This run uses the ASAP7 PDK with modified .lib files. The gates' delay, capacitance and power values were changed, so the results differ from those of the original ASAP7. The other PDK files (.lef, .gds, wire RC) are unchanged.

File: src/rtl/pong_round_controller.sv
`default_nettype none
// ============================================================================
// Module   : pong_round_controller
// Purpose  : Round/score sequencer for the Pong datapath: serve delay, point
//            counting, pause and game-over with winner flag.
// Revision : 1.0  initial release
// ============================================================================
module pong_round_controller #(
    parameter int WIN_SCORE   = 7,
    parameter int SERVE_DELAY = 60,
    parameter int CNT_W       = 8
) (
    input  logic       clk,
    input  logic       reset,
    input  logic       frame_tick,
    input  logic       start_btn,
    input  logic       pause_btn,
    input  logic       point_p1,
    input  logic       point_p2,
    output logic       reset_to_start,
    output logic       stand,
    output logic [3:0] score_p1,
    output logic [3:0] score_p2,
    output logic       score_event,
    output logic       game_over,
    output logic [1:0] winner,
    output logic [2:0] state_dbg
);

    typedef enum logic [2:0] {
        ST_IDLE      = 3'd0,
        ST_SERVE     = 3'd1,
        ST_PLAY      = 3'd2,
        ST_PAUSED    = 3'd3,
        ST_POINT     = 3'd4,
        ST_GAME_OVER = 3'd5
    } state_t;

    localparam logic [CNT_W-1:0] c_serve_delay = CNT_W'(SERVE_DELAY);
    localparam logic [3:0]       c_win_score   = 4'(WIN_SCORE);

    state_t           r_state;
    state_t           w_state_next;
    logic [CNT_W-1:0] r_cnt;
    logic [CNT_W-1:0] w_cnt_next;
    logic [3:0]       r_score_p1;
    logic [3:0]       r_score_p2;
    logic [3:0]       w_score_p1_next;
    logic [3:0]       w_score_p2_next;
    logic [1:0]       r_winner;
    logic [1:0]       w_winner_next;
    logic             w_score_event_next;
    logic             w_restart;
    logic             r_reset_to_start;
    logic             r_stand;
    logic             r_score_event;
    logic             r_game_over;

    always_comb begin
        w_state_next       = r_state;
        w_cnt_next         = r_cnt;
        w_score_p1_next    = r_score_p1;
        w_score_p2_next    = r_score_p2;
        w_winner_next      = r_winner;
        w_score_event_next = 1'b0;
        w_restart          = 1'b0;

        case (r_state)
            ST_IDLE: begin
                if (start_btn) w_restart = 1'b1;
            end
            ST_SERVE: begin
                if (start_btn)
                    w_restart = 1'b1;
                else if (r_cnt == '0)
                    w_state_next = ST_PLAY;
                else if (frame_tick)
                    w_cnt_next = r_cnt - CNT_W'(1);
            end
            ST_PLAY: begin
                if (start_btn) begin
                    w_restart = 1'b1;
                end else if (point_p1 && point_p2) begin
                    // Simultaneous points cancel out and the rally is re-served.
                    w_state_next = ST_SERVE;
                    w_cnt_next   = c_serve_delay;
                end else if (point_p1) begin
                    if (r_score_p1 < c_win_score) w_score_p1_next = r_score_p1 + 4'd1;
                    w_score_event_next = 1'b1;
                    w_state_next       = ST_POINT;
                end else if (point_p2) begin
                    if (r_score_p2 < c_win_score) w_score_p2_next = r_score_p2 + 4'd1;
                    w_score_event_next = 1'b1;
                    w_state_next       = ST_POINT;
                end else if (pause_btn) begin
                    w_state_next = ST_PAUSED;
                end
            end
            ST_PAUSED: begin
                if (start_btn)
                    w_restart = 1'b1;
                else if (pause_btn)
                    w_state_next = ST_PLAY;
            end
            ST_POINT: begin
                if (r_score_p1 == c_win_score) begin
                    w_winner_next = 2'b01;
                    w_state_next  = ST_GAME_OVER;
                end else if (r_score_p2 == c_win_score) begin
                    w_winner_next = 2'b10;
                    w_state_next  = ST_GAME_OVER;
                end else begin
                    w_state_next = ST_SERVE;
                    w_cnt_next   = c_serve_delay;
                end
            end
            ST_GAME_OVER: begin
                if (start_btn) w_restart = 1'b1;
            end
            default: begin
                w_state_next = ST_IDLE;
            end
        endcase

        if (w_restart) begin
            w_state_next    = ST_SERVE;
            w_cnt_next      = c_serve_delay;
            w_score_p1_next = 4'd0;
            w_score_p2_next = 4'd0;
            w_winner_next   = 2'b00;
        end
    end

    // Decoded outputs are registered from the next state so they align with state_dbg.
    always_ff @(posedge clk) begin
        if (reset) begin
            r_state          <= ST_IDLE;
            r_cnt            <= '0;
            r_score_p1       <= 4'd0;
            r_score_p2       <= 4'd0;
            r_winner         <= 2'b00;
            r_score_event    <= 1'b0;
            r_game_over      <= 1'b0;
            r_reset_to_start <= 1'b1;
            r_stand          <= 1'b1;
        end else begin
            r_state          <= w_state_next;
            r_cnt            <= w_cnt_next;
            r_score_p1       <= w_score_p1_next;
            r_score_p2       <= w_score_p2_next;
            r_winner         <= w_winner_next;
            r_score_event    <= w_score_event_next;
            r_game_over      <= (w_state_next == ST_GAME_OVER);
            r_reset_to_start <= (w_state_next == ST_IDLE) || (w_state_next == ST_SERVE);
            r_stand          <= (w_state_next != ST_PLAY);
        end
    end

    assign reset_to_start = r_reset_to_start;
    assign stand          = r_stand;
    assign score_p1       = r_score_p1;
    assign score_p2       = r_score_p2;
    assign score_event    = r_score_event;
    assign game_over      = r_game_over;
    assign winner         = r_winner;
    assign state_dbg      = r_state;

endmodule
`default_nettype wire

File: config.mk
export PLATFORM = asap7
export DESIGN_NAME = pong_round_controller
export DESIGN_NICKNAME = d
export VERILOG_FILES = /design/src/rtl/pong_round_controller.sv
export SDC_FILE = /design/constraint.sdc
export NUM_CORES = 1
export LEC_CHECK = 0
export BC_NLDM_LIB_FILES = /design/modified/asap7sc7p5t_AO_RVT_FF_nldm_211120.lib /design/modified/asap7sc7p5t_INVBUF_RVT_FF_nldm_220122.lib /design/modified/asap7sc7p5t_OA_RVT_FF_nldm_211120.lib /design/modified/asap7sc7p5t_SIMPLE_RVT_FF_nldm_211120.lib /design/modified/asap7sc7p5t_SEQ_RVT_FF_nldm_220123.lib
export BUFFER_PORTS_ARGS = -buffer_cell BUFx4_ASAP7_75t_R
export CAP_MARGIN = 0
export CORE_ASPECT_RATIO = 1.1
export CORE_UTILIZATION = 40
export CORNER = BC
export DETAILED_ROUTE_END_ITERATION = 8
export MAX_ROUTING_LAYER = M5
export PLACE_DENSITY = 0.67
export RECOVER_POWER = 50
export SYNTH_ARGS = -nofsm -noshare
export SYNTH_HDL_FRONTEND = slang
export SYNTH_SLANG_ARGS = --single-unit
File: constraint.sdc
# times in ps, capacitances in fF
create_clock -name clk -period 170 [get_ports clk]
set_clock_uncertainty 20 [all_clocks]
set_input_delay 17 -clock clk [delete_from_list [all_inputs] [get_ports clk]]
set_output_delay 17 -clock clk [all_outputs]
set_load 1 [all_outputs]
File: asap7_excerpts/config.mk
# From asap7/config.mk (excerpt)
# The design's config.mk overrides what is set with ?=.
export DONT_USE_CELLS          = *x1p*_ASAP7* *xp*_ASAP7*
export DONT_USE_CELLS          += SDF* ICG*
export PLACE_DENSITY ?= 0.60
export MIN_ROUTING_LAYER       ?= M2
export MIN_CLK_ROUTING_LAYER   ?= M4
export MAX_ROUTING_LAYER       ?= M7
File: asap7_excerpts/tech.lef
# From asap7/lef/asap7_tech_1x_201209.lef (excerpt)
LAYER M1
  TYPE ROUTING ;
  DIRECTION VERTICAL ;
  PITCH 0.036 ;
  WIDTH 0.018 ;
END M1
LAYER M2
  TYPE ROUTING ;
  DIRECTION HORIZONTAL ;
  WIDTH 0.018 ;
  PITCH 0.045 0.036 ;
END M2
LAYER M3
  TYPE ROUTING ;
  DIRECTION VERTICAL ;
  PITCH 0.036 ;
  WIDTH 0.018 ;
END M3
LAYER M4
  TYPE ROUTING ;
  DIRECTION HORIZONTAL ;
  PITCH 0.048 ;
  WIDTH 0.024 ;
END M4
LAYER M5
  TYPE ROUTING ;
  DIRECTION VERTICAL ;
  PITCH 0.048 ;
  WIDTH 0.024 ;
END M5
LAYER M6
  TYPE ROUTING ;
  DIRECTION HORIZONTAL ;
  PITCH 0.064 ;
  WIDTH 0.032 ;
END M6
LAYER M7
  TYPE ROUTING ;
  DIRECTION VERTICAL ;
  PITCH 0.064 ;
  WIDTH 0.032 ;
  TYPE ROUTING ;
  DIRECTION VERTICAL ;
END M7
# From asap7/lef/asap7sc7p5t_28_R_1x_220121a.lef (excerpt)
SITE asap7sc7p5t
  CLASS CORE ;
  SIZE 0.054 BY 0.270 ;
END asap7sc7p5t
File: asap7_excerpts/setRC.tcl
# From asap7/setRC.tcl (excerpt)
# Resistance in kohm and capacitance in fF, per um of wire. Final timing uses extracted values instead.
set_layer_rc -layer M2 -resistance 4.62311E-02 -capacitance 1.84542E-01
set_layer_rc -layer M3 -resistance 3.63251E-02 -capacitance 1.53955E-01
set_layer_rc -layer M4 -resistance 2.03083E-02 -capacitance 1.89434E-01
set_layer_rc -layer M5 -resistance 1.93005E-02 -capacitance 1.71593E-01
set_layer_rc -layer M6 -resistance 1.18619E-02 -capacitance 1.76146E-01
set_layer_rc -layer M7 -resistance 1.25311E-02 -capacitance 1.47030E-01
set_wire_rc -signal -resistance 3.23151E-02 -capacitance 1.73323E-01
set_wire_rc -clock -resistance 5.13971E-02 -capacitance 1.44549E-01
File: asap7_excerpts/modified/cells.lib
/* modified .lib (not the original values) */
/* Excerpt of the modified library that the flow read. It holds, for a selection of cell families,
   the type with the most instances after synthesis (run 1). Some cells of the worst setup path
   after synthesis (run 1) are included. Some of that path's arcs have their delay table, with only
   the index points near the path's slews and loads. Of an arc's conditions, only those that set its
   delay on the path are kept. Further tables are examples, with their first few index points only.
   All files have the units and conditions of the first. Other cells, attributes and tables are
   omitted. */
/* /design/modified/asap7sc7p5t_AO_RVT_FF_nldm_211120.lib (modified) */
library (asap7sc7p5t_AO_RVT_FF_nldm_211120) {
  delay_model : table_lookup;
  capacitive_load_unit (1,ff);
  leakage_power_unit : "1pW";
  time_unit : "1ps";
  voltage_unit : "1V";
  input_threshold_pct_fall : 50;
  input_threshold_pct_rise : 50;
  nom_voltage : 0.77;
  output_threshold_pct_fall : 50;
  output_threshold_pct_rise : 50;
  slew_lower_threshold_pct_fall : 10;
  slew_lower_threshold_pct_rise : 10;
  slew_upper_threshold_pct_fall : 90;
  slew_upper_threshold_pct_rise : 90;
  lu_table_template (delay_template_7x7_x1) {
    variable_1 : input_net_transition;
    variable_2 : total_output_net_capacitance;
  }
  power_lut_template (power_template_7x7_x1) {
    variable_1 : input_transition_time;
    variable_2 : total_output_net_capacitance;
  }
  cell (AO21x1_ASAP7_75t_R) {
    area : 0.08748;
    leakage_power () {
      value : 110.72;
    }
    pin (Y) {
      direction : output;
      function : "(A1 * A2) + (B)";
      timing () {
        related_pin : "A1";
        timing_sense : positive_unate;
        timing_type : combinational;
        cell_rise (delay_template_7x7_x1) {
          index_1 ("5, 10, 20");
          index_2 ("0.72, 1.44, 2.88");
          values ( \
            "6.76803, 8.01658, 10.2529", \
            "7.24993, 8.50053, 10.7339", \
            "8.04782, 9.32129, 11.5784" \
          );
        }
      }
      internal_power () {
        related_pin : "B";
        when : "(!A1 * !A2)";
        rise_power (power_template_7x7_x1) {
          index_1 ("5, 10");
          index_2 ("0.72, 1.44, 2.88");
          values ( \
            "0.149476, 0.156508, 0.162606", \
            "0.142298, 0.148085, 0.154397" \
          );
        }
      }
    }
    pin (A1) {
      direction : input;
      capacitance : 0.483606;
    }
    pin (A2) {
      direction : input;
      capacitance : 0.494655;
    }
    pin (B) {
      direction : input;
      capacitance : 0.494881;
    }
  }
}
/* /design/modified/asap7sc7p5t_INVBUF_RVT_FF_nldm_220122.lib (modified) */
library (asap7sc7p5t_INVBUF_RVT_FF_nldm_211120) {
  lu_table_template (delay_template_7x7_x1) {
    variable_1 : input_net_transition;
    variable_2 : total_output_net_capacitance;
  }
  power_lut_template (power_template_7x7_x1) {
    variable_1 : input_transition_time;
    variable_2 : total_output_net_capacitance;
  }
  cell (BUFx2_ASAP7_75t_R) {
    area : 0.0729;
    leakage_power () {
      value : 100.025;
    }
    pin (Y) {
      direction : output;
      function : "A";
      timing () {
        related_pin : "A";
        timing_sense : positive_unate;
        timing_type : combinational;
        cell_rise (delay_template_7x7_x1) {
          index_1 ("5, 10, 20");
          index_2 ("1.44, 2.88");
          values ( \
            "11.4214, 13.4798", \
            "12.7938, 14.8469", \
            "15.2259, 17.2662" \
          );
        }
      }
    }
    pin (A) {
      direction : input;
      capacitance : 0.55396;
    }
  }
  cell (INVx1_ASAP7_75t_R) {
    area : 0.04374;
    leakage_power () {
      value : 27.3976;
    }
    pin (Y) {
      direction : output;
      function : "!A";
      timing () {
        related_pin : "A";
        timing_sense : negative_unate;
        timing_type : combinational;
        cell_rise (delay_template_7x7_x1) {
          index_1 ("5, 10");
          index_2 ("0.72, 1.44, 2.88");
          values ( \
            "4.7877, 6.60815, 10.1729", \
            "6.15016, 8.15834, 11.707" \
          );
        }
      }
      internal_power () {
        related_pin : "A";
        rise_power (power_template_7x7_x1) {
          index_1 ("5, 10, 20");
          index_2 ("0.72, 1.44, 2.88");
          values ( \
            "0.10928, 0.112548, 0.11523", \
            "0.105218, 0.107185, 0.109175", \
            "0.106637, 0.107405, 0.108046" \
          );
        }
      }
    }
    pin (A) {
      direction : input;
      capacitance : 0.499113;
    }
  }
}
/* /design/modified/asap7sc7p5t_OA_RVT_FF_nldm_211120.lib (modified) */
library (asap7sc7p5t_OA_RVT_FF_nldm_211120) {
  lu_table_template (delay_template_7x7_x1) {
    variable_1 : input_net_transition;
    variable_2 : total_output_net_capacitance;
  }
  cell (OA211x2_ASAP7_75t_R) {
    area : 0.11664;
    leakage_power () {
      value : 84.5999;
    }
    pin (Y) {
      direction : output;
      function : "(A1 * B * C) + (A2 * B * C)";
      timing () {
        related_pin : "C";
        timing_sense : positive_unate;
        timing_type : combinational;
        when : "(A1 * A2 * B)";
        cell_fall (delay_template_7x7_x1) {
          index_1 ("5, 10");
          index_2 ("1.44, 2.88, 5.76, 11.52");
          values ( \
            "24.1579, 26.7428, 30.8496, 37.7323", \
            "25.5168, 28.1136, 32.2318, 39.1021" \
          );
        }
      }
    }
    pin (A1) {
      direction : input;
      capacitance : 0.551989;
    }
    pin (A2) {
      direction : input;
      capacitance : 0.581827;
    }
    pin (B) {
      direction : input;
      capacitance : 0.445757;
    }
    pin (C) {
      direction : input;
      capacitance : 0.456206;
    }
  }
  cell (OA21x2_ASAP7_75t_R) {
    area : 0.10206;
    pin (Y) {
      direction : output;
      function : "(A1 * B) + (A2 * B)";
      timing () {
        related_pin : "A2";
        timing_sense : positive_unate;
        timing_type : combinational;
        cell_rise (delay_template_7x7_x1) {
          index_1 ("5, 10");
          index_2 ("1.44, 2.88");
          values ( \
            "13.5407, 15.8008", \
            "14.7674, 17.0271" \
          );
        }
      }
    }
    pin (A1) {
      direction : input;
      capacitance : 0.630724;
    }
    pin (A2) {
      direction : input;
      capacitance : 0.66146;
    }
    pin (B) {
      direction : input;
      capacitance : 0.649047;
    }
  }
  cell (OA33x2_ASAP7_75t_R) {
    area : 0.1458;
    pin (Y) {
      direction : output;
      function : "(A1 * B1) + (A1 * B2) + (A1 * B3) + (A2 * B1) + (A2 * B2) + (A2 * B3) + (A3 * B1) + (A3 * B2) + (A3 * B3)";
      timing () {
        related_pin : "A3";
        timing_sense : positive_unate;
        timing_type : combinational;
        when : "(!A1 * !A2 * B1 * B2 * B3)";
        cell_fall (delay_template_7x7_x1) {
          index_1 ("5, 10");
          index_2 ("1.44, 2.88, 5.76");
          values ( \
            "25.2157, 27.9302, 32.2432", \
            "26.2757, 28.9911, 33.2985" \
          );
        }
      }
    }
    pin (A1) {
      direction : input;
      capacitance : 0.590102;
    }
    pin (A2) {
      direction : input;
      capacitance : 0.560395;
    }
    pin (A3) {
      direction : input;
      capacitance : 0.625813;
    }
    pin (B1) {
      direction : input;
      capacitance : 0.625094;
    }
    pin (B2) {
      direction : input;
      capacitance : 0.60528;
    }
    pin (B3) {
      direction : input;
      capacitance : 0.661862;
    }
  }
}
/* /design/modified/asap7sc7p5t_SIMPLE_RVT_FF_nldm_211120.lib (modified) */
library (asap7sc7p5t_SIMPLE_RVT_FF_nldm_250407) {
  lu_table_template (delay_template_7x7) {
    variable_1 : input_net_transition;
    variable_2 : total_output_net_capacitance;
  }
  cell (AND2x2_ASAP7_75t_R) {
    area : 0.08748;
    cell_leakage_power : 71.2838;
    leakage_power () {
      value : 71.2838;
    }
    pin (Y) {
      direction : output;
      function : "(A * B)";
      timing () {
        related_pin : "A";
        timing_sense : positive_unate;
        timing_type : combinational;
        cell_rise (delay_template_7x7) {
          index_1 ("5, 10, 20");
          index_2 ("1.44, 2.88, 5.76");
          values ( \
            "8.64928, 10.1303, 12.6851", \
            "9.2266, 10.7062, 13.2576", \
            "10.2569, 11.7444, 14.3033" \
          );
        }
      }
    }
    pin (A) {
      direction : input;
      capacitance : 0.407179;
    }
    pin (B) {
      direction : input;
      capacitance : 0.415448;
    }
  }
  cell (NAND2x1_ASAP7_75t_R) {
    area : 0.08748;
    cell_leakage_power : 109.534;
    leakage_power () {
      value : 109.534;
    }
    pin (Y) {
      direction : output;
      function : "(!A) + (!B)";
      timing () {
        related_pin : "A";
        timing_sense : negative_unate;
        timing_type : combinational;
        cell_rise (delay_template_7x7) {
          index_1 ("5, 10, 20");
          index_2 ("0.72, 1.44, 2.88");
          values ( \
            "3.95502, 4.97617, 6.96114", \
            "4.79093, 5.81818, 7.81667", \
            "6.27009, 7.49236, 9.56964" \
          );
        }
      }
    }
    pin (A) {
      direction : input;
      capacitance : 0.927923;
    }
    pin (B) {
      direction : input;
      capacitance : 0.929273;
    }
  }
  cell (NOR2x1_ASAP7_75t_R) {
    area : 0.08748;
    cell_leakage_power : 39.4507;
    leakage_power () {
      value : 39.4507;
    }
    pin (Y) {
      direction : output;
      function : "(!A * !B)";
      timing () {
        related_pin : "B";
        timing_sense : negative_unate;
        timing_type : combinational;
        cell_rise (delay_template_7x7) {
          index_1 ("5, 10, 20, 40");
          index_2 ("0.72, 1.44");
          values ( \
            "3.76302, 4.99929", \
            "4.63097, 5.94096", \
            "5.74481, 7.49857", \
            "7.23706, 9.51665" \
          );
        }
      }
    }
    pin (A) {
      direction : input;
      capacitance : 1.05676;
    }
    pin (B) {
      direction : input;
      capacitance : 1.07106;
    }
  }
  cell (OR3x1_ASAP7_75t_R) {
    area : 0.08748;
    cell_leakage_power : 115.035;
    leakage_power () {
      value : 115.035;
    }
    pin (Y) {
      direction : output;
      function : "(A) + (B) + (C)";
      timing () {
        related_pin : "C";
        timing_sense : positive_unate;
        timing_type : combinational;
        cell_fall (delay_template_7x7) {
          index_1 ("5, 10, 20, 40");
          index_2 ("0.72, 1.44, 2.88");
          values ( \
            "11.6514, 13.166, 15.679", \
            "12.1732, 13.6872, 16.1995", \
            "13.1778, 14.6848, 17.1983", \
            "14.6829, 16.2397, 18.8258" \
          );
        }
      }
    }
    pin (A) {
      direction : input;
      capacitance : 0.444513;
    }
    pin (B) {
      direction : input;
      capacitance : 0.416967;
    }
    pin (C) {
      direction : input;
      capacitance : 0.439462;
    }
  }
  cell (XNOR2x2_ASAP7_75t_R) {
    area : 0.16038;
    cell_leakage_power : 230.004;
    leakage_power () {
      value : 230.004;
    }
    pin (Y) {
      direction : output;
      function : "(A * B) + (!A * !B)";
      timing () {
        related_pin : "A";
        timing_sense : non_unate;
        timing_type : combinational;
        cell_rise (delay_template_7x7) {
          index_1 ("5, 10");
          index_2 ("1.44, 2.88, 5.76");
          values ( \
            "13.4779, 14.9518, 17.5978", \
            "14.229, 15.7063, 18.3496" \
          );
        }
      }
    }
    pin (A) {
      direction : input;
      capacitance : 1.13635;
    }
    pin (B) {
      direction : input;
      capacitance : 1.06506;
    }
  }
}
/* /design/modified/asap7sc7p5t_SEQ_RVT_FF_nldm_220123.lib (modified) */
library (asap7sc7p5t_SEQ_RVT_FF_nldm_220123) {
  lu_table_template (delay_template_7x7) {
    variable_1 : input_net_transition;
    variable_2 : total_output_net_capacitance;
  }
  power_lut_template (passive_power_template_7x1) {
    variable_1 : input_transition_time;
  }
  cell (DFFHQNx1_ASAP7_75t_R) {
    area : 0.2916;
    leakage_power () {
      value : 189.879;
    }
    pin (QN) {
      direction : output;
      function : "IQN";
      timing () {
        related_pin : "CLK";
        timing_sense : non_unate;
        timing_type : rising_edge;
        cell_fall (delay_template_7x7) {
          index_1 ("5, 10");
          index_2 ("1.44, 2.88");
          values ( \
            "31.1364, 36.162", \
            "32.4659, 37.4926" \
          );
        }
      }
    }
    pin (CLK) {
      direction : input;
      capacitance : 0.407168;
      internal_power () {
        when : "(!D * !QN)";
        fall_power (passive_power_template_7x1) {
          index_1 ("5, 10");
          values ( \
            "0.518256, 0.514073" \
          );
        }
      }
    }
    pin (D) {
      direction : input;
      capacitance : 0.484653;
    }
    ff (IQN,IQNN) {
      clocked_on : "CLK";
      next_state : "!D";
    }
  }
}
(results with the modified .lib)
==> Use of the excerpt's cells after synthesis (run 1) <==
{ "synth_cell_usage": {"columns": ["lib_cell", "n", "area_um2"], "rows": [
  ["INVx1", 27, 1.181],
  ["DFFHQNx1", 25, 7.290],
  ["AO21x1", 15, 1.312],
  ["AND2x2", 12, 1.050],
  ["OR3x1", 10, 0.875],
  ["NAND2x1", 5, 0.437],
  ["NOR2x1", 5, 0.437],
  ["OA211x2", 4, 0.467],
  ["OA21x2", 4, 0.408],
  ["XNOR2x2", 2, 0.321],
  ["BUFx2", 2, 0.146],
  ["OA33x2", 1, 0.146],
  ["other types (15)", 54, 5.672],
  ["total", 166, 19.741]
]} }

==> Worst setup path after synthesis (run 1), arc by arc <==
Ideal clock, no wire load.
{ "synth_launch": {"kind": "register to register", "launch_clock_arrival_ps": 0.0} }
{ "synth_arcs": {"columns": ["lib_cell", "pins", "edges", "input_slew_ps", "fanout", "load_fF", "cell_delay_ps"], "rows": [
  ["DFFHQNx1", "CLK->QN", "rise->fall", 0.0, 5, 2.68, 34.1],
  ["OR2x2", "A->Y", "fall->fall", 20.6, 1, 0.62, 11.1],
  ["OA33x2", "A3->Y", "fall->fall", 3.6, 4, 2.62, 27.1],
  ["OR3x1", "C->Y", "fall->fall", 13.6, 1, 0.45, 12.0],
  ["OA211x2", "C->Y", "fall->fall", 4.3, 4, 3.43, 27.3],
  ["NOR2x1", "B->Y", "fall->rise", 14.4, 1, 0.66, 5.0],
  ["OA21x2", "A2->Y", "rise->rise", 6.3, 1, 0.48, 12.4]
]} }
{ "synth_path_end": {"arrival_time_ps": 129.0, "required_time_ps": 137.0, "path_slack_ps": 8.0} }

(results with the modified .lib)
==> impl_metrics.py, run 1 <==
metrics = {
    "outcome": {
        "status": "finished, final reports clean",
    },
    "final_layout": {
        "final_util_pct": 53.63,
        "area_growth_pct": 26.66,
        "drive_gt1_share_pct": 38.76,
        "instances_no_fill": 261,
        "insertedDiodeCount": 0,
        "nNetsFinal": 217,
        "num-fill-cells": 251,
        "final_common_cell": "INVx1",
        "mostFrequentLayoutCells": "30 x INVx1, 24 x DFFHQNx1, 23 x BUFx4, 17 x BUFx2, 15 x AO21x1",
    },
    "hold_path": {
        "hold_path.class": "input port to register",
    },
    "place": {
        "gp_congestion": 0.5698,
        "dpl.hpwl_um": 301,
        "placed_cells": 243,
        "numPortBuffers": 23,
    },
    "global_route": {
        "grt_first_pass_wirelength_um": 643,
        "grt_overflow": 0,
        "grt_pass1_vias": 1504,
        "grt_usage_pct": 8.022,
        "grt_max_degree": 14,
    },
    "sta": {
        "finalSetupViolCount": 0,
        "worst_hold_slack_ps": 1.815,
        "finalMaxSlewViolations": 0,
        "fmax_ghz": 6.099,
        "worst-slew-pin-transition_ps": 47.23,
        "timing.final.crit_share_pct": 96.44,
        "fin_setup_tns_ps": 0,
        "hold_viol": 0,
        "rsz0062_at_grt": "no",
        "period_needed_ps": 164.0,
        "maxSlewHeadroom_pct": 85.24,
    },
    "route": {
        "drcViolationCount": 0,
        "wl_m2_um": 146,
        "wl_per_cell_um": 1.456,
        "wl_m3_um": 196,
        "antenna_left": 0,
        "drtPass1Iterations": 2,
        "drt-initial-drc-count": 47,
        "m4_length_um": 18,
        "wirelength_um": 380,
        "vias": 1488,
        "avgViaCountPerCell": 5.701,
    },
    "synthesis": {
        "ys_seq_area_share_pct": 36.93,
        "netlist_area_um2": 19.74,
        "synth_area_leaders": "DFFHQNx1 37%, AO21x1 6.6%, INVx1 6.0%, AND2x2 5.3%, AND3x1 4.9%",
        "yosys_warnings": 1,
        "synthSimpleGateAreaFrac_pct": 29.76,
        "synth_comb_area_leader": "simple AND/OR/NAND/NOR gates",
        "synth_cells": 166,
        "synth_top_area_cell": "DFFHQNx1",
        "synth.net_count": 173,
        "synth_top_area_share_pct": 36.93,
        "synth_adder_area_share_pct": 0,
        "synth-xor-area-share_pct": 3.250,
        "synth.distinct_cells": 27,
        "synth_compound_area_share_pct": 20.24,
        "synth.avg_cell_area_um2": 0.1189,
        "ys_seq_elements": 25,
    },
    "clock_network": {
        "cts_setup_buffers": 0,
        "cts_tree": "built",
        "numCtsBuffers": 3,
        "clockRootBuffer": "BUFx2",
        "max-clock-path-buffers": 2,
        "htreeDepth": 1,
        "cts_num_sinks": 25,
        "clk_latency_ps": 31,
        "cts.clk_slew.worst_paths_ps": 24,
    },
    "critical_path": {
        "path_depth": 7,
        "cp_common_cell": "OR3x1",
        "reg2reg_slack_ps": 6,
        "arrival_ps": 176,
        "critPathLaunchType": "register",
        "path_max_fanout": 11,
        "slowest_delay_ps": 52,
        "startpoint": "state_dbg[1]",
        "r2r-end": "r_cnt[4]",
        "required_ps": 182,
        "timing.rr.start": "state_dbg[1]",
        "reg2reg_depth": 7,
        "path_delay_family": "flip-flops",
        "crit_slowest_cell": "DFFHQNx1",
        "worstSetupPathType": "register to register",
        "path_buf_inv": 2,
        "crit_end": "r_cnt[4]",
        "path_cells": "BUFx3, INVx3, AND4x1, AOI211x1, OR3x1, OR3x1, OA211x2",
        "critPathCaptureType": "register",
    },
    "die": {
        "initial_core_util_pct": 42.34,
        "ios": 24,
        "die_h_um": 9.368,
        "coreArea_um2": 46.63,
        "die-area_um2": 81.48,
        "floorplan.rows": 26,
        "die_x_um": 8.698,
    },
    "power": {
        "leakagePower_nw": 19.13,
        "powerDensity_mw_per_mm2": 12170,
        "fin_total_pwr_w": 0.0003042,
        "max-vdd-ir-drop_uv": 2559,
    },
    "job": {
        "maxCapViolCount": 0,
    },
}
kinds of logic after synthesis:
logic type,after synthesis
buffers and inverters,36
XOR/XNOR,4
AND/OR/NAND/NOR,64
flip-flops,25
AO/OA/AOI/OAI,37
flip-flops by register name, summed over array words and instances, names as in the netlist:
name and cells:
game_over 1, r_cnt 8, reset_to_start 1, score_event 1
score_p1 4, score_p2 4, stand 1, state_dbg 3
winner 2
stage by stage:
| step | instance area, um^2 | setup slack (ps) |
|---|---|---|
| 2_1_floorplan | 19.74 | 8.044 |
| 3_3_place_gp | 23.75 | 5.692 |
| 3_5_place_dp | 23.75 | 3.688 |
| 4_1_cts | 25.03 | 4.216 |
| 5_1_grt | 25.00 | 2.308 |
| 6_report | 25.00 | 6.046 |
synthesized netlist by cell type (all sizes together):
cell type and number:
AND4 9, AO221 1, DFFHQN 25, AOI21 8
OR2 6, XOR2 2, AOI211 2, OA33 1
OAI21 2, BUF 4, OR4 5, OR3 10
OA21 4, NOR2 5, NAND2 5, AO21 15
OA211 4, AND3 11, XNOR2 2, AND2 12
NAND3 1, INV 32
tightest hold or removal path, stage by stage:
cell     delay, ps
BUFx2            9
BUFx4           16
INVx1            4
OR4x1            8
OR3x1            7
AOI21x1          3
where the power goes:
group / switching [W] / leakage [nW] / internal, W
combinational: 0.0000286 / 13.9 / 0.0000321
sequential: 0.00000609 / 5.10 / 0.000161
clock: 0.0000564 / 0.164 / 0.0000198
final cells by class:
cell class | count | area (um^2) | area share, %
Inverter | 32 | 1.516 | 6.064
Timing Repair Buffer | 43 | 3.893 | 15.57
Multi-Input combinational cell | 105 | 10.51 | 42.04
Clock inverter | 1 | 0.04374 | 0.1749
Tap cell | 52 | 1.516 | 6.064
Clock buffer | 3 | 0.2187 | 0.8746
Sequential cell | 25 | 7.305 | 29.21
layer usage:
layer	vias up	share of wire [%]	track usage, %
M2	768	38	12.09
M1	645	-	-
M5	0	4.7	2.694
M6	0	0	-
M3	55	52	13.40
M7	-	0	-
M4	20	4.7	1.559
repair_timing:
action,CTS,global route
resized for setup,0,1
hold buffers,14,0
endpoints found under the setup margin,0,1
endpoints found under the hold margin,22,0
how the worst min path moves through the flow:
stage                     startpoint  slack (ps)  cells past startpoint          end
after global placement      r_cnt[6]          10                      2     r_cnt[6]
after CTS                 frame_tick           1                      6     r_cnt[6]
after floorplan                reset         0.4                      2  score_p1[0]
final                       point_p2           2                      6  score_p2[2]
after global routing      frame_tick           2                      6     r_cnt[6]
after detailed placement    r_cnt[6]          11                      2     r_cnt[6]
(Power assumes the default switching activity.)
==> run 2: changes to the inputs <==
--- a/config.mk
+++ b/config.mk
@@ -8,7 +8,7 @@
 export BC_NLDM_LIB_FILES = /design/modified/asap7sc7p5t_AO_RVT_FF_nldm_211120.lib /design/modified/asap7sc7p5t_INVBUF_RVT_FF_nldm_220122.lib /design/modified/asap7sc7p5t_OA_RVT_FF_nldm_211120.lib /design/modified/asap7sc7p5t_SIMPLE_RVT_FF_nldm_211120.lib /design/modified/asap7sc7p5t_SEQ_RVT_FF_nldm_220123.lib
 export BUFFER_PORTS_ARGS = -buffer_cell BUFx4_ASAP7_75t_R
 export CAP_MARGIN = 0
-export CORE_ASPECT_RATIO = 1.1
+export CORE_ASPECT_RATIO = 1.25
 export CORE_UTILIZATION = 40
 export CORNER = BC
 export DETAILED_ROUTE_END_ITERATION = 8
(results with the modified .lib)
==> run 2 against run 1 <==
Effect of this change: critical endpoint is now r_cnt[0]; largest power group unchanged; flip-flop and latch count is the same; worst hold slack hardly changed; power grew 0.84%; highest routed layer unchanged.
==> impl_metrics.py, run 2 (synthesis results as in run 1) <==
metrics = {
    "final_layout": {
        "drive_gt1_share_pct": 37.98,
        "top_register": "r_cnt",
        "largest_reg_flops": 8,
        "mostFrequentLayoutCells": "30 x INVx1, 25 x DFFHQNx1, 23 x BUFx4, 17 x BUFx2, 15 x AO21x1",
        "nNetsFinal": 216,
        "final_common_cell": "INVx1",
        "area_growth_pct": 26.74,
        "final_area_um2": 25.02,
        "insertedDiodeCount": 0,
    },
    "place": {
        "place_area_um2": 23.87,
        "dpl.hpwl_um": 305.5,
        "numPortBuffers": 23,
        "gp_congestion": 0.5482,
    },
    "clock_network": {
        "htreeDepth": 1,
        "numCtsBuffers": 3,
        "cts_tree": "built",
        "cts_num_sinks": 25,
        "max-clock-path-buffers": 2,
        "clockRootBuffer": "BUFx2",
        "clk_latency_ps": 32,
        "cts.clk_slew.worst_paths_ps": 24,
        "cts.repair.resized": 0,
    },
    "sta": {
        "finalSetupViolCount": 0,
        "hold_viol": 0,
        "timing.final.crit_share_pct": 95.92,
        "fmax_ghz": 6.133,
        "worst-slew-pin-transition_ps": 43.04,
        "finalMaxSlewViolations": 0,
        "period_needed_ps": 163.1,
        "worst_hold_slack_ps": 1.842,
        "maxSlewHeadroom_pct": 86.55,
        "fin_setup_tns_ps": 0,
        "rsz0062_at_grt": "no",
    },
    "job": {
        "maxCapViolCount": 0,
    },
    "route": {
        "wl_per_cell_um": 1.477,
        "drt-initial-drc-count": 25,
        "antenna_left": 0,
        "wirelength_um": 390,
        "drcViolationCount": 0,
        "drtPass1Iterations": 3,
        "vias": 1534,
        "avgViaCountPerCell": 5.811,
    },
    "critical_path": {
        "path_cells": "INVx1, OA33x2, OR3x1, OA211x2, NOR2x1, OA21x2",
        "critPathCaptureType": "register",
        "path_delay_family": "compound AO/OA/AOI/OAI gates",
        "path_max_fanout": 4,
        "slowest_delay_ps": 35,
        "path_buf_inv": 1,
        "required_ps": 175,
        "crit_slowest_cell": "DFFHQNx1",
        "arrival_ps": 169,
        "worstSetupPathType": "register to register",
        "critPathLaunchType": "register",
    },
    "hold_path": {
        "hold_path.class": "input port to register",
    },
    "die": {
        "die_x_um": 8.283,
        "initial_core_util_pct": 42.05,
        "floorplan.rows": 28,
        "die-area_um2": 81.62,
        "coreArea_um2": 46.95,
        "die_h_um": 9.854,
        "ios": 24,
    },
    "outcome": {
        "status": "finished, final reports clean",
    },
    "power": {
        "leakagePower_nw": 18.95,
        "max-vdd-ir-drop_uv": 3112,
        "powerDensity_mw_per_mm2": 12260,
    },
    "global_route": {
        "grt_pass1_vias": 1520,
        "grt_max_degree": 14,
        "grt_first_pass_wirelength_um": 655,
        "grt_overflow": 0,
        "grt_usage_pct": 8.107,
    },
}
==> run 2: final cells by class <==
cell class | count | area [um^2]
clock inverter | 1 | 0.04374
tap | 56 | 1.633
clock buffer | 3 | 0.2187
multi-input combinational | 105 | 10.51
sequential | 25 | 7.290
fill | 262 | 21.93
timing repair buffer | 42 | 3.805
inverter | 32 | 1.516
==> run 2: path summary, 6_finish.rpt <==
check	end	slack [ps]	depth (start not counted)	from
setup / recovery	r_cnt[0]	7	6	score_p1[3]
hold / removal	score_p1[2]	2	6	point_p1
hold reg to reg	r_cnt[6]	11	2	r_cnt[6]
setup reg to reg	r_cnt[0]	7	6	score_p1[3]
==> run 2: where the power goes <==
group	total, W	internal (W)	switching [W]	leakage (nW)
logic	0.0000613	0.0000321	0.0000293	13.7
registers	0.000167	0.000161	0.00000583	5.05
clock network	0.0000784	0.0000199	0.0000586	0.164
total	0.000307	0.000213	0.0000937	18.9
==> run 2: metrics by stage <==
| stage | std cells | util [%] | total power [W] | setup WS (ps) |
|---|---|---|---|---|
| final | 264 | 53.29 | 0.0003068 | 6.939 |
| after global routing | 264 | 53.29 | 0.0003145 | 3.733 |
| after CTS | 264 | 53.42 | 0.0003081 | 9.279 |
| after detailed placement | 247 | 50.84 | 0.0002298 | 6.929 |
| after global placement | 247 | 50.84 | 0.0002290 | 8.648 |
| after floorplan | 166 | - | 0.0002167 | 8.044 |
==> run 2: metal layers <==
layer | part of all wire, % | GRT usage (%) | wire [um] | up-vias
M1 | - | - | - | 643
M2 | 36 | 11.77 | 139 | 808
M3 | 56 | 14.37 | 218 | 67
M4 | 4.9 | 1.698 | 19 | 16
M5 | 3.1 | 1.977 | 12 | 0
M6 | 0 | - | 0 | 0
M7 | 0 | - | 0 | -
==> run 2: worst register-to-register path: stages (launching register included) <==
cell      delay (ps)
DFFHQNx1          35
INVx1             11
OA33x2            31
OR3x1             13
OA211x2           29
NOR2x1             6
OA21x2            13
==> run 2: what timing repair did <==
action,in CTS,in global routing
hold buffers,13,0
hold endpoints to repair,22,0
setup buffers,0,0
==> run 3: changes to the inputs <==
==> constraint.sdc (replaced) <==
# times in ps, capacitances in fF
create_clock -name clk -period 210 [get_ports clk]
set_clock_uncertainty 20 [all_clocks]
set_input_delay 21 -clock clk [delete_from_list [all_inputs] [get_ports clk]]
set_output_delay 21 -clock clk [all_outputs]
set_load 1 [all_outputs]
(results with the modified .lib)
==> run 3 against run 2 <==
Effect of this change: register-to-register slack improved by 31 ps; global-route usage barely moved; clock power fell by 19%; worst hold slack got worse by 0.92 ps; clock-buffer cell count did not move; flip-flop and latch count did not move.
==> impl_metrics.py, run 3 (synthesis results as in run 1) <==
metrics = {
    "clock_network": {
        "clockRootBuffer": "BUFx2",
        "htreeDepth": 1,
        "cts.clk_slew.worst_paths_ps": 25,
        "max-clock-path-buffers": 2,
        "cts_setup_buffers": 0,
        "numCtsBuffers": 3,
        "clk_latency_ps": 31,
        "cts_hold_buf": 8,
        "cts_tree": "built",
        "cts.repair.resized": 0,
        "cts_num_sinks": 25,
    },
    "final_layout": {
        "mostFrequentLayoutCells": "33 x INVx1, 25 x DFFHQNx1, 23 x BUFx4, 15 x AO21x1, 12 x AND2x2",
        "top_register": "r_cnt",
        "insertedDiodeCount": 0,
        "nNetsFinal": 205,
        "instances_no_fill": 253,
        "final_common_cell": "INVx1",
        "area_growth_pct": 21.72,
        "largest_reg_flops": 8,
        "drive_gt1_share_pct": 32.99,
        "final_area_um2": 24.03,
    },
    "power": {
        "swShare_pct": 30.32,
        "switchingPower_w": 0.00007453,
        "powerDensity_mw_per_mm2": 10230,
        "power_frac_comb_pct": 19.4,
        "max-vdd-ir-drop_uv": 2053,
        "leakagePower_nw": 17.53,
        "p_int_w": 0.0001713,
        "clkPwrFrac_pct": 25.7,
        "p_seq_share_pct": 54.9,
    },
    "critical_path": {
        "slowest_delay_ps": 48,
        "critPathCaptureType": "register",
        "path_cells": "INVx1, AND3x1, AOI211x1, OR3x1, OR3x1, OA211x2",
        "worstSetupPathType": "register to register",
        "required_ps": 222,
        "cp_common_cell": "OR3x1",
        "critPathLaunchType": "register",
        "arrival_ps": 184,
        "path_max_fanout": 9,
        "crit_slowest_cell": "DFFHQNx1",
    },
    "place": {
        "numPortBuffers": 23,
        "gp_congestion": 0.5805,
        "placed_cells": 241,
        "dpl.hpwl_um": 314.2,
        "place_area_um2": 23.34,
    },
    "sta": {
        "finalSetupViolCount": 0,
        "hold_viol": 0,
        "worst-slew-pin-transition_ps": 45.68,
        "rsz0062_at_grt": "no",
        "timing.final.crit_share_pct": 82.10,
        "fin_setup_tns_ps": 0,
        "finalMaxSlewViolations": 0,
        "period_needed_ps": 172.4,
        "maxSlewHeadroom_pct": 85.72,
        "fmax_ghz": 5.800,
    },
    "global_route": {
        "grt_pass1_vias": 1503,
        "grt_first_pass_wirelength_um": 658,
        "grt_usage_pct": 8.157,
        "grt_max_degree": 14,
        "grt_overflow": 0,
    },
    "hold_path": {
        "hold_path.class": "input port to register",
    },
    "route": {
        "wirelength_um": 388,
        "avgViaCountPerCell": 5.814,
        "wl_per_cell_um": 1.534,
        "wl_m3_um": 210,
        "drtPass1Iterations": 2,
        "antenna_left": 0,
        "m4_length_um": 26,
        "drt-initial-drc-count": 5,
        "drcViolationCount": 0,
        "wl_m2_um": 136,
        "vias": 1471,
    },
    "die": {
        "die-area_um2": 81.62,
        "coreArea_um2": 46.95,
        "die_h_um": 9.854,
        "die_x_um": 8.283,
        "floorplan.rows": 28,
        "initial_core_util_pct": 42.05,
        "ios": 24,
    },
    "outcome": {
        "status": "finished, final reports clean",
    },
    "job": {
        "maxCapViolCount": 0,
    },
}
==> run 3: changes by cell type in the layout (fill, tap and decap cells not counted), sizes merged <==
cell / change
BUF: -11
==> run 3: power groups by stage <==
stage                     registers [W]  logic (W)  clock network, W
final                          0.000135  0.0000476         0.0000632
after global placement         0.000140  0.0000452                 0
after CTS                      0.000135  0.0000478         0.0000633
after global routing           0.000136  0.0000500         0.0000668
after detailed placement       0.000140  0.0000457                 0
after floorplan                0.000139  0.0000361                 0
==> run 3: metrics by stage <==
stage / utilization [%] / total power, W / setup WS [ps] / hold slack [ps]
floorplan: - / 0.0001755 / 48.04 / 4.370
global placement: 49.72 / 0.0001856 / 44.68 / 9.384
detailed placement: 49.72 / 0.0001861 / 43.20 / 10.02
CTS: 51.52 / 0.0002464 / 45.43 / 1.327
global route: 51.18 / 0.0002524 / 32.81 / 2.025
finish: 51.18 / 0.0002458 / 37.59 / 0.9218
==> run 3: final cells by class <==
type	instances	area, um^2
fillers	255	22.92
multi-input cells	105	10.51
flip-flops and latches	25	7.290
repair buffers	31	2.931
well taps	56	1.633
inverters	32	1.400
clock buffers	3	0.2187
clock inverters	1	0.04374
==> run 3: worst paths after layout <==
check	start	to	slack, ps	depth (start not counted)
worst min register to register	score_p1[2]	score_p1[2]	11	1
worst min-delay path	point_p1	score_p2[2]	0.9	5
worst max-delay path	state_dbg[2]	r_cnt[4]	38	6
worst max register to register	state_dbg[2]	r_cnt[4]	38	6
==> run 3: routing by layer <==
metal | global-route usage (%) | share of wire (%) | up-vias
M1 | - | - | 621
M2 | 12.25 | 35 | 756
M3 | 14.06 | 54 | 78
M4 | 1.595 | 6.7 | 16
M5 | 2.185 | 3.6 | 0
M6 | - | 0 | 0
M7 | - | 0 | -
==> run 3: worst max-delay path, delay by kind of cell (launching register included) <==
kind / cells / cell delay (ps)
AO/OA/AOI/OAI: 2 / 31
buffers and inverters: 1 / 24
flip-flops: 1 / 48
AND/OR/NAND/NOR: 3 / 48
